===== src/rtl/uart_tx_fifo.sv =====
`timescale 1ns/1ps
// uart_tx_fifo
//   Byte FIFO that feeds a UART transmitter. Producers push one byte per
//   clock with a write strobe. A small feeder FSM pops one byte at a time
//   and hands it to the transmitter over its DV/Active/Done handshake.
//
// Ports
//   i_Clock, i_Reset        : clock, synchronous active-high reset
//   i_Wr_DV, i_Wr_Byte      : write strobe and data
//   o_Full, o_Empty, o_Count: fill status (combinational from registers)
//   o_Overflow              : one-clock pulse after a dropped write
//   o_Busy                  : FIFO non-empty or feeder not idle
//   o_TX_DV, o_TX_Byte      : request and byte to the transmitter
//   i_TX_Active, i_TX_Done  : transmitter status
module uart_tx_fifo #(
    parameter int DEPTH = 16,
    localparam int ADDR_W = $clog2(DEPTH)
) (
    input  logic              i_Clock,
    input  logic              i_Reset,
    input  logic              i_Wr_DV,
    input  logic [7:0]        i_Wr_Byte,
    output logic              o_Full,
    output logic              o_Empty,
    output logic [ADDR_W:0]   o_Count,
    output logic              o_Overflow,
    output logic              o_Busy,
    output logic              o_TX_DV,
    output logic [7:0]        o_TX_Byte,
    input  logic              i_TX_Active,
    input  logic              i_TX_Done
);
    localparam int CNT_W = ADDR_W + 1;
    localparam logic [CNT_W-1:0] FULL_CNT = CNT_W'(DEPTH);

    typedef enum logic [2:0] {
        S_SYNC,
        S_IDLE,
        S_WAIT_ACT,
        S_WAIT_DONE,
        S_WAIT_CLR
    } state_t;

    logic [7:0]        mem_q [DEPTH];
    logic [ADDR_W-1:0] wr_ptr_q, wr_ptr_d;
    logic [ADDR_W-1:0] rd_ptr_q, rd_ptr_d;
    logic [CNT_W-1:0]  count_q, count_d;
    logic              ovf_q, ovf_d;
    logic              tx_dv_q, tx_dv_d;
    logic [7:0]        tx_byte_q, tx_byte_d;
    state_t            state_q, state_d;

    logic full, empty, wr_en, pop;

    assign full  = (count_q == FULL_CNT);
    assign empty = (count_q == '0);
    // Full is judged on the registered count, so a pop on the same edge
    // does not rescue a write that arrives while full.
    assign wr_en = i_Wr_DV && !full;
    assign pop   = (state_q == S_IDLE) && !empty;

    always_comb begin
        wr_ptr_d  = wr_ptr_q;
        rd_ptr_d  = rd_ptr_q;
        count_d   = count_q;
        ovf_d     = i_Wr_DV && full;
        tx_dv_d   = 1'b0;
        tx_byte_d = tx_byte_q;
        state_d   = state_q;

        if (wr_en) begin
            wr_ptr_d = wr_ptr_q + ADDR_W'(1);
        end

        if (wr_en && !pop) begin
            count_d = count_q + CNT_W'(1);
        end else if (!wr_en && pop) begin
            count_d = count_q - CNT_W'(1);
        end

        case (state_q)
            // Transmitter has no reset: wait for it to go quiet before
            // issuing anything, otherwise a DV could land mid-frame.
            S_SYNC: begin
                if (!i_TX_Active && !i_TX_Done) begin
                    state_d = S_IDLE;
                end
            end
            S_IDLE: begin
                if (pop) begin
                    tx_dv_d   = 1'b1;
                    tx_byte_d = mem_q[rd_ptr_q];
                    rd_ptr_d  = rd_ptr_q + ADDR_W'(1);
                    state_d   = S_WAIT_ACT;
                end
            end
            S_WAIT_ACT: begin
                if (i_TX_Active) begin
                    state_d = S_WAIT_DONE;
                end
            end
            S_WAIT_DONE: begin
                if (i_TX_Done) begin
                    state_d = S_WAIT_CLR;
                end
            end
            // Done can be held for many clocks; wait for it to drop so the
            // next DV reaches a transmitter that is back in idle.
            S_WAIT_CLR: begin
                if (!i_TX_Done) begin
                    state_d = S_IDLE;
                end
            end
            default: state_d = S_SYNC;
        endcase
    end

    // Storage is not reset; stale contents are unreachable once the
    // pointers and count are cleared.
    always_ff @(posedge i_Clock) begin
        if (wr_en) begin
            mem_q[wr_ptr_q] <= i_Wr_Byte;
        end
    end

    always_ff @(posedge i_Clock) begin
        if (i_Reset) begin
            wr_ptr_q  <= '0;
            rd_ptr_q  <= '0;
            count_q   <= '0;
            ovf_q     <= 1'b0;
            tx_dv_q   <= 1'b0;
            tx_byte_q <= 8'h00;
            state_q   <= S_SYNC;
        end else begin
            wr_ptr_q  <= wr_ptr_d;
            rd_ptr_q  <= rd_ptr_d;
            count_q   <= count_d;
            ovf_q     <= ovf_d;
            tx_dv_q   <= tx_dv_d;
            tx_byte_q <= tx_byte_d;
            state_q   <= state_d;
        end
    end

    assign o_Full     = full;
    assign o_Empty    = empty;
    assign o_Count    = count_q;
    assign o_Overflow = ovf_q;
    assign o_Busy     = !empty || (state_q != S_IDLE);
    assign o_TX_DV    = tx_dv_q;
    assign o_TX_Byte  = tx_byte_q;

endmodule


===== config.mk =====
export PLATFORM = asap7
export DESIGN_NAME = uart_tx_fifo
export DESIGN_NICKNAME = d
export VERILOG_FILES = /design/src/rtl/uart_tx_fifo.sv
export SDC_FILE = /design/constraint.sdc
export NUM_CORES = 1
export LEC_CHECK = 0
export BUFFER_PORTS_ARGS = -buffer_cell BUFx4_ASAP7_75t_R
export CAP_MARGIN = 20
export CORE_MARGIN = 1
export CORE_UTILIZATION = 45
export CORNER = BC
export CTS_CLUSTER_DIAMETER = 30
export CTS_CLUSTER_SIZE = 10
export DETAILED_ROUTE_END_ITERATION = 10
export PLACE_DENSITY = 0.68
export SKIP_LAST_GASP = 1
export SYNTH_ARGS = -nofsm -noshare
export SYNTH_HDL_FRONTEND = slang
export SYNTH_SLANG_ARGS = --single-unit

===== constraint.sdc =====
# times in ps, capacitances in fF
create_clock -name i_Clock -period 550 [get_ports i_Clock]
set_input_delay 82.5 -clock i_Clock [delete_from_list [all_inputs] [get_ports i_Clock]]
set_output_delay 82.5 -clock i_Clock [all_outputs]
set_load 3 [all_outputs]

Word-level counts from Yosys, hierarchy flattened

Memory sizes are Yosys's and may differ from the RTL's. A register that Yosys moved wholly into a read port is not among the register bits.
Cells that the tools add are included.

Memories: 1
Register bits: 18
Memory bits (writable): 128
Input port bits: 13
Logic and storage cells: 53
Output and inout bits: 18

Multiplexer cells: 11
Equal/unequal tests: 11
Reduce and logical (&&, ||, !) cells: 19
Add/subtract/negate cells: 4
Bitwise gates (word level): 1

Memories:

| memory | depth | bits a word | read ports | clocked after memory_dff | wr ports | RTL line | text |
|---|---|---|---|---|---|---|---|
| mem_q  | 16    | 8           | 1          | 1                        | 1        | 44       | `logic [7:0] mem_q [DEPTH];` |

Operators with widths:

| operator                                               | number |
|---|---|
| two-way mux 3 bit                                      | 5 |
| case mux 3 bit (5 select lines)                        | 1 |
| two-way mux 5 bit                                      | 2 |
| inequality test 2 bit (second input constant)          | 5 |
| adder 4 x 1 -> 4 bit (second input constant)           | 2 |
| equality test 3 x 2 -> 1 bit (second input constant)   | 2 |
| logical AND 1 bit                                      | 6 |
| zero test 1 bit                                        | 6 |
| adder 5 x 1 -> 5 bit (second input constant)           | 1 |
| equality test 5 bit (second input constant)            | 1 |
| zero test 5 bit                                        | 1 |
| AND reduction 5 bit                                    | 1 |
| subtractor 5 x 1 -> 5 bit (second input constant)      | 1 |
| equality test 3 x 1 -> 1 bit (second input constant)   | 1 |
| equality test 3 bit (second input constant)            | 1 |
| zero test 3 bit                                        | 1 |
| two-way mux 1 bit                                      | 3 |
| inequality test 3 x 1 -> 1 bit (second input constant) | 1 |
| AND reduction 2 bit                                    | 1 |
| nonzero test 2 bit                                     | 1 |
| OR reduction 2 bit                                     | 1 |
| logical OR 1 bit                                       | 1 |
| inverter 1 bit                                         | 1 |

Longest topological paths before layout

Gate-level depths: netlist (run 1).

Depth in word-level cells: 7
Depth in mapped cells: 12

Worst setup path before layout (run 1)

Ideal clock, no wire load.

Path kind: register to register
Start point: register count_q[2] (netlist: o_Count[2])
End point: register count_q[3] (netlist: o_Count[3])
Stages on the path, launching flop included: 12
Slack: 259.0 ps
Arrival time: 275.9 ps
Clock period less this slack: 291.0 ps
Required time: 534.9 ps
Library setup time: 15.1 ps
Cell sequence: DFFHQNx1 -> AND4x2 -> NAND2x2 -> INVx4 -> OR4x2 -> BUFx6f -> AND2x4 -> MAJx2 -> FAx1 -> AND3x1 -> OA21x2 -> OA21x2

Longest elaborated chain between the ends: 6

Ends and longest elaborated chain:

| what                                                           | RTL line | text |
|---|---|---|
| start: declaration                                             | 47       | `logic [CNT_W-1:0] count_q, count_d;` |
| start signal: assignment                                       | 138      | `count_q <= count_d;` |
| zero test 5 bit (*)                                            | 56       | `assign empty = (count_q == '0);` |
| via o_Empty                                                    | 24       | `output logic o_Empty,` |
| zero test 1 bit (*)                                            | 60       | `assign pop = (state_q == S_IDLE) && !empty;` |
| logical AND 1 bit (*)                                          | 60       |  |
| zero test 1 bit                                                | 75       | `if (wr_en && !pop) begin` |
| logical AND 1 bit                                              | 75       |  |
| two-way mux 5 bit / nonzero test 2 bit (equally long branches) | -        |  |

Mark *: on every way through the listed nets, which the timed path passes. The rest lies on a longest branch. The select of a mux whose other input is x is not followed.
A chain may end at the register's enable or synchronous reset.

==> results of run 1 <==
[final timing paths]
path	startpoint	to	slack [ps]
worst min register to register	mem_q[13][7]	mem_q[13][7]	45
worst min-delay path	i_Reset	o_Count[4]	32
worst max register to register	rd_ptr_q[1]	o_TX_Byte[1]	223
worst max-delay path	rd_ptr_q[1]	o_TX_Byte[1]	223
[cells by family (layout without fill, tap and decap cells)]
family                     Yosys count  count (layout)  synth area share [%]
and+or+nand+nor                    271             271                  23.7
AOI/OAI and AO/OA                  238             238                  22.8
buffers and inverters              159             152                  10.6
DFF                                154             154                  41.3
xor gates and xnor gates             8               8                  1.23
adders and majority gates            2               2                 0.309
[state kept, by name, indices dropped and copies added (netlist names)]
signal and count:
mem_q 128, o_Count 5, o_Overflow 1, o_TX_Byte 8, o_TX_DV 1, rd_ptr_q 4
state_q 3, wr_ptr_q 4
[placed cells by master, fill, tap and decap left out, drive strengths merged]
cell type / synthesis / final
BUF: 68 / 55
INV: 91 / 97
AOI22: 1 / 1
MAJ: 1 / 1
AND3: 17 / 17
DFFHQN: 154 / 154
NOR3: 2 / 2
AO21: 103 / 103
OAI21: 2 / 2
XNOR2: 6 / 6
AO32: 1 / 1
NAND2: 121 / 121
OR5: 5 / 5
XOR2: 2 / 2
AOI21: 2 / 2
OR4: 3 / 3
AND2: 9 / 9
AND5: 8 / 8
FA: 1 / 1
AND4: 8 / 8
OA21: 44 / 44
OR3: 3 / 3
NOR2: 92 / 92
OA33: 16 / 16
OR2: 3 / 3
AOI211: 2 / 2
OA211: 67 / 67
[stage by stage]
stage | hold WS, ps | setup WS (ps) | power, W | cell area, um^2
2_1_floorplan | 43.7 | 259 | 0.000886 | 109
3_3_place_gp | 45.0 | 228 | 0.000926 | 108
3_5_place_dp | 44.7 | 223 | 0.000928 | 108
4_1_cts | 30.5 | 225 | 0.00131 | 113
5_1_grt | 29.3 | 209 | 0.00135 | 113
6_report | 32.0 | 223 | 0.00131 | 113
[critical path, cell delays in order, from the launching register on]
cell      delay (ps)
DFFHQNx1         104
INVx1             92
OA211x2           62
OA33x2            29
AO21x1            16
AND3x1            13
[area by class of cell]
cell class	count	area (um^2)	area share, %
timing repair buffer	32	3.53	3.12
clock buffer	23	4.45	3.94
tap	114	3.32	2.94
clock inverter	6	0.437	0.387
multi-input combinational	519	52.2	46.2
sequential	154	44.9	39.8
inverter	91	4.04	3.58
[metal layers]
metal,routed length [um],vias to the layer above,global-route usage [%]
M7,0,-,0
M6,0,0,0
M5,31,0,1.61
M4,120,35,2.32
M3,913,236,14.9
M2,850,3770,19.3
M1,-,2745,-
[power breakdown]
part	total [W]	internal (W)	leakage, nW	switching, W
clock	0.000392	0.000230	4.50	0.000161
combinational	0.000324	0.000177	45.3	0.000147
sequential	0.000592	0.000527	21.9	0.0000656
total	0.00131	0.000934	71.8	0.000374
==> reports/qor.yml, run 1 <==
synthesis:
  yosysUniqueCellTypes: 40
  ys_ff_latch: 154
  yosys-top-cells-count: "154 x DFFHQNx1, 120 x NAND2x1, 97 x AO21x1"
  yosysSeqAreaShare_pct: 41.3
  avgSynthCellArea_um2: 0.131
  synth-async-reset-ratio_pct: 0
  syn_nets: 846
  syn-cell-area_um2: 109
  ys_top_cells_by_area: "DFFHQNx1 41%, NAND2x1 9.7%, AO21x1 7.8%"
  synth.largest_area_cell: "DFFHQNx1"
  yosys.area.top_type_share_pct: 41.3
  syn_inst: 832
  ys_warn_count: 1
  yosysMostFrequentCell: "DFFHQNx1"
  synthFlopType: "DFFHQNx1"
routing:
  drc: 0
  avgRoutedWirePerCell_um: 2.04
  vias: 6786
  final_antenna_net_count: 0
  first_iter_violations: 174
  vias_per_cell: 7.23
  dr.pass1.iters: 3
  drt-total-wl_um: 1910
floorplanning:
  fp.dieH_um: 17.5
  boundaryPins: 31
  initial_core_util_pct: 45.6
  rows: 57
  die-area_um2: 308
  die_x_um: 17.5
  core_area_um2: 239
critical_path:
  path_class: "reg -> reg"
  cp-start-kind: "flop"
  reg2reg_depth: 5
  end_kind: "flop"
  cp.arrival_ps: 386
  cp_data_required_time_ps: 609
  cp_max_fo: 36
finish:
  fillers: 1212
  nets: 829
  fin_util_pct: 47.3
  final_cells: 939
  drive_above_1_share_pct: 27.0
  area_delta_synth_final_pct: 3.90
  antenna_cells: 0
place:
  place_hpwl_um: 1270
  dp_cells: 910
  io_buffers: 30
  gp_congestion: 0.545
cts:
  cts_sinks: 154
  cts_max_level: 4
  cts_hold_buf: 0
  ctsLongestPathBuffers: 2
  cts_tree: "done"
  cts_setup_buffers: 0
  cts_buffers: 17
  cts_resized: 0
  clk_latency_ps: 64
  clkTransAtPathRegs_ps: 12
  root_buffer: "BUFx4"
timing:
  fmax_mhz: 3060
  setup_viol: 0
  hold_viol: 0
  fin_setup_tns_ps: 0
  skew_ps: 4.66
  slew_violations: 0
  fin_crit_ps: 327
  rsz0062_at_grt: "false"
  fin_crit_sh_pct: 59.5
  tightest_slew_ps: 164
  max_slew_margin_pct: 48.8
grt:
  grt_overflow: 0
  gr-usage-all-layers_pct: 7.80
  grt_max_degree: 56
  grt_pass1_vias: 6003
  grt_first_pass_wirelength_um: 3060
power:
  ir_drop_uv: 4860
  p_per_area_nw_per_um2: 11600
  leakage_nw: 71.8
worst_hold_path:
  min_path_cells: 2
  hp-class: "in -> reg"
run_status:
  status: "finished clean"
flow_run:
  maxCapViolations: 0
(Power assumes the default switching activity.)
==> inputs of run 2 (changes only) <==
Clock period 550 ps to 310 ps, I/O delays scaled along.
==> run 2 against run 1 <==
Effect of this change:
- clock power is 110% higher
- hold slack worse by 28 ps
- sequential cell count stayed put
- combinational power is 85% higher
- wire length is 2.4% higher
- register-to-register slack worse by 180 ps
- via count is 1.8% higher
- cell area is 2.2% higher
- power is 88% higher
- core utilization is 1.0 points higher
- critical path type unchanged
==> reports/qor.yml, run 2 (synthesized netlist as in run 1, its figures left out) <==
grt:
  grt_overflow: 0
  grt_first_pass_wirelength_um: 3070
  gr-usage-all-layers_pct: 7.89
  grt_pass1_vias: 5981
  grt_max_degree: 69
floorplanning:
  die-area_um2: 308
  fp.dieH_um: 17.5
  initial_core_util_pct: 45.6
  rows: 57
  die_x_um: 17.5
  core_area_um2: 239
  boundaryPins: 31
power:
  clockPowerShare_pct: 34.1
  switching_share_pct: 28.3
  finalPower_w: 0.00246
  ir_drop_uv: 8150
  seqPwrFrac_pct: 41.6
  leakage_nw: 73.9
  p_per_area_nw_per_um2: 21400
  p_int_w: 0.00177
  p_comb_share_pct: 24.3
  switching_power_w: 0.000698
worst_hold_path:
  min_path_cells: 3
  hold_path_end: "o_Count[4]"
  hp-class: "in -> reg"
  hp-start: "i_Reset"
cts:
  ctsLongestPathBuffers: 2
  cts_tree: "done"
  cts_sinks: 154
  cts_setup_buffers: 0
  clk_latency_ps: 67
  root_buffer: "BUFx4"
  cts_resized: 0
  cts_buffers: 17
  cts_hold_buf: 2
  clkTransAtPathRegs_ps: 14
  cts_max_level: 4
finish:
  final_cells: 953
  nets: 840
  largest_reg_flops: 128
  antenna_cells: 0
  area_delta_synth_final_pct: 6.19
  fin_util_pct: 48.4
  top_register: "mem_q"
  final_cell_mix: "153 x DFFHQNx1, 120 x NAND2x1, 97 x AO21x1"
  final_common_cell: "DFFHQNx1"
  drive_above_1_share_pct: 28.2
critical_path:
  end_kind: "flop"
  regToRegEndpoint: "o_Count[3]"
  cp_max_fo: 6
  r2r_setup_slack_ps: 42
  cp_data_required_time_ps: 366
  rr_startpoint: "o_Count[1]"
  cp-start-kind: "flop"
  cp.arrival_ps: 324
  reg2reg_depth: 10
  path_class: "reg -> reg"
timing:
  fin_crit_ps: 268
  fin_crit_sh_pct: 86.4
  slew_violations: 0
  max_slew_margin_pct: 51.9
  tightest_slew_ps: 154
  setup_viol: 0
  skew_ps: 8.11
  fmax_mhz: 3740
  rsz0062_at_grt: "false"
  hold_viol: 0
  fin_setup_tns_ps: 0
routing:
  wl_m4_um: 122
  dr.pass1.iters: 4
  first_iter_violations: 138
  dr_wl_m3_um: 931
  drt-total-wl_um: 1960
  wl_m2_um: 869
  final_antenna_net_count: 0
  avgRoutedWirePerCell_um: 2.06
  drc: 0
  vias: 6911
  highest_layer: "M5"
  vias_per_cell: 7.25
run_status:
  status: "finished clean"
flow_run:
  maxCapViolations: 0
place:
  io_buffers: 30
  dp_cells: 919
  gp_congestion: 0.549
  place_hpwl_um: 1200
## run 2: cell count changes in the layout (fill, tap and decap cells not counted), sizes merged
| cell | delta |
|---|---|
| BUF | +13 |
| CKINVDC | +2 |
| INV | -1 |
## run 2: how the worst max path moves through the flow
stage               cells after the start       start  slack [ps]    endpoint
floorplan                              11  o_Count[2]          19  o_Count[3]
global placement                       10  o_Count[1]          46  o_Count[3]
detailed placement                     10  o_Count[1]          43  o_Count[3]
CTS                                    10  o_Count[1]          44  o_Count[3]
global route                           10  o_Count[1]          37  o_Count[3]
finish                                 10  o_Count[1]          42  o_Count[3]
## run 2: critical path, stage by stage (launching register included)
cell	delay (ps)
DFFHQNx1	53
AND4x2	28
NAND2x2	15
INVx4	9
OR4x2	34
AND2x4	17
MAJx2	21
FAx1	19
AND3x1	27
OA21x2	18
OA21x2	15
## run 2: through the flow
step | setup slack [ps] | area (um^2) | hold WS, ps
global placement | 46.3 | 109 | 44.9
global route | 36.6 | 115 | 1.93
finish | 42.3 | 115 | 4.30
CTS | 43.7 | 115 | 6.53
detailed placement | 42.7 | 109 | 44.7
floorplan | 19.0 | 109 | 41.2
## run 2: power by group through the flow
stage                     Sequential (W)  Combinational, W  Clock (W)
after global placement           0.00105          0.000595          0
after floorplan                  0.00104          0.000528          0
final                            0.00103          0.000599   0.000839
after detailed placement         0.00105          0.000596          0
after global routing             0.00103          0.000628   0.000866
after CTS                        0.00103          0.000600   0.000843
## run 2: per-layer routing
| metal | GRT usage, % | vias up |
|---|---|---|
| M1 | - | 2770 |
| M3 | 15.1 | 237 |
| M6 | 0 | 0 |
| M2 | 19.7 | 3852 |
| M4 | 1.76 | 52 |
| M7 | 0 | - |
| M5 | 1.93 | 0 |
## run 2: final cells by class
type	count	area, um^2
Fill cell	1206	123
Multi-Input combinational cell	519	52.2
Sequential cell	154	44.9
Clock buffer	25	5.50
Timing Repair Buffer	43	4.29
Inverter	91	4.04
Tap cell	114	3.32
Clock inverter	7	1.11
==> inputs of run 3 (changes only) <==
Settings changed: ABC_AREA set to 1.
==> run 3 against run 2 <==
Effect of this change:
- clock-buffer cell count down 3
- global-route usage up 0.71 points
- synthesized cell count down 2.6%
- via count up 1.0%
- highest routed layer unchanged
- largest cell class unchanged
- critical path type unchanged
- largest power group unchanged
- first-iteration DRC count down 1.4%
- die area down 3.0%
==> reports/qor.yml, run 3 <==
timing:
  slew_violations: 0
  hold_viol: 0
  fin_crit_sh_pct: 88.7
  rsz0062_at_grt: "false"
  setup_slack_ps: 35.2
  tightest_slew_ps: 134
  fin_setup_tns_ps: 0
  fmax_mhz: 3640
  fin_crit_ps: 275
  skew_ps: 4.23
  max_slew_margin_pct: 58.2
  setup_viol: 0
critical_path:
  worst_path_largest_cell_delay_ps: 64
  cp-start-kind: "flop"
  end_kind: "flop"
  cp_num_buf_inv: 0
  cp_data_required_time_ps: 364
  cp_cell_sequence: "NAND2x1, NOR2x1, AOI21x1, AND3x1, NAND2x2, NAND2x1, OA21x2"
  cp_max_fo: 14
  path_class: "reg -> reg"
  cp_common_cell: "NAND2x1"
  crit_family: "simple AND/OR/NAND/NOR gates"
  slowest_stage: "AND3x1"
  cp.arrival_ps: 329
power:
  ir_drop_uv: 8970
  p_per_area_nw_per_um2: 24300
  leakage_nw: 77.0
synthesis:
  synth.largest_area_cell: "DFFHQNx1"
  yosysMostFrequentCell: "DFFHQNx1"
  synth-async-reset-ratio_pct: 0
  ys_warn_count: 1
  ys_top_cells_by_area: "DFFHQNx1 43%, OA21x2 14%, NAND2x1 9.3%"
  yosysUniqueCellTypes: 29
  yosys-top-cells-count: "154 x DFFHQNx1, 140 x OA21x2, 111 x NAND2x1"
  avgSynthCellArea_um2: 0.130
  yosysSeqAreaShare_pct: 42.8
  syn_nets: 824
  syn-cell-area_um2: 105
  yosys.area.top_type_share_pct: 42.8
  ys_ff_latch: 154
  syn_inst: 810
  synthFlopType: "DFFHQNx1"
cts:
  cts_setup_buffers: 0
  root_buffer: "BUFx4"
  cts_max_level: 4
  cts_sinks: 154
  clkTransAtPathRegs_ps: 13
  cts_buffers: 17
  ctsLongestPathBuffers: 2
  clk_latency_ps: 63
  cts_tree: "done"
finish:
  top_register: "mem_q"
  nets: 835
  largest_reg_flops: 128
  fillers: 1085
  fin_util_pct: 49.3
  drive_above_1_share_pct: 30.9
  area_delta_synth_final_pct: 8.21
  final_common_cell: "DFFHQNx1"
  antenna_cells: 0
  final_cell_mix: "154 x DFFHQNx1, 140 x OA21x2, 111 x NAND2x1"
grt:
  grt_overflow: 0
  gr-usage-all-layers_pct: 8.60
  grt_max_degree: 33
  grt_first_pass_wirelength_um: 3230
  grt_pass1_vias: 5956
routing:
  vias_per_cell: 7.38
  dr.pass1.iters: 4
  vias: 6983
  avgRoutedWirePerCell_um: 2.23
  wl_m4_um: 206
  wl_m2_um: 939
  drt-total-wl_um: 2110
  drc: 0
  dr_wl_m3_um: 935
  final_antenna_net_count: 0
  first_iter_violations: 136
floorplanning:
  die_x_um: 17.3
  rows: 56
  initial_core_util_pct: 45.6
  die-area_um2: 298
  boundaryPins: 31
  core_area_um2: 230
  fp.dieH_um: 17.3
place:
  gp_congestion: 0.562
  io_buffers: 30
  place_hpwl_um: 1400
  place_ws_ps: 36.9
run_status:
  status: "finished clean"
worst_hold_path:
  hp-class: "in -> reg"
flow_run:
  maxCapViolations: 0
==> run 3: worst register-to-register path: stages (launching register included) <==
cell	delay, ps
DFFHQNx1	50
NAND2x1	22
NOR2x1	15
AOI21x1	40
AND3x1	66
NAND2x2	38
NAND2x1	18
OA21x2	17
==> run 3: path summary, 6_finish.rpt <==
path                                   from      endpoint  slack (ps)  cells past startpoint
worst max-delay path             o_Count[2]  mem_q[12][4]          35                      7
worst min-delay path                i_Reset       o_TX_DV           7                      2
worst max register to register   o_Count[2]  mem_q[12][4]          35                      7
worst min register to register  mem_q[7][5]   mem_q[7][5]          45                      2
==> run 3: cells by family after synthesis <==
| group | after synthesis | share of synthesized area (%) |
|---|---|---|
| AO/OA/AOI/OAI | 301 | 29.4 |
| XOR/XNOR | 5 | 0.792 |
| adder cells (fa/ha/maj) | 1 | 0.194 |
| buffers and inverters | 135 | 7.78 |
| flip-flops | 154 | 42.8 |
| AND/OR/NAND/NOR | 214 | 19.1 |
==> run 3: layout make-up <==
type	instances	area (um^2)	area share (%)
Timing Repair Buffer	46	4.45	3.92
Tap cell	112	3.27	2.88
Inverter	81	3.65	3.21
Clock inverter	10	0.962	0.847
Sequential cell	154	44.9	39.5
Multi-Input combinational cell	521	51.9	45.7
Clock buffer	22	4.46	3.93
==> run 3: routing by layer <==
metal	share of wire, %	vias to the layer above	GRT usage (%)
M1	-	2729	-
M2	44	3850	22.9
M3	44	371	15.4
M4	9.8	33	2.10
M5	1.4	0	1.89
M6	0	0	0
M7	0	-	0
==> run 3: power breakdown <==
part | internal (W) | switching, W
Sequential | 0.00101 | 0.000113
Combinational | 0.000446 | 0.000448
Clock | 0.000425 | 0.000323
Total | 0.00188 | 0.000884
==> run 3: timing repair <==
item,in CTS,in global routing
resized for setup,0,0
hold buffers,1,0
hold endpoints to repair,1,0
==> run 3: metrics by stage <==
stage | instance area (um^2) | hold WS [ps] | instances | total power, W
after floorplan | 105 | 43.1 | 810 | 0.00190
after global placement | 108 | 44.2 | 913 | 0.00204
after detailed placement | 108 | 44.1 | 913 | 0.00204
after CTS | 114 | 4.39 | 946 | 0.00277
after global routing | 114 | 3.38 | 946 | 0.00284
final | 114 | 7.27 | 946 | 0.00276
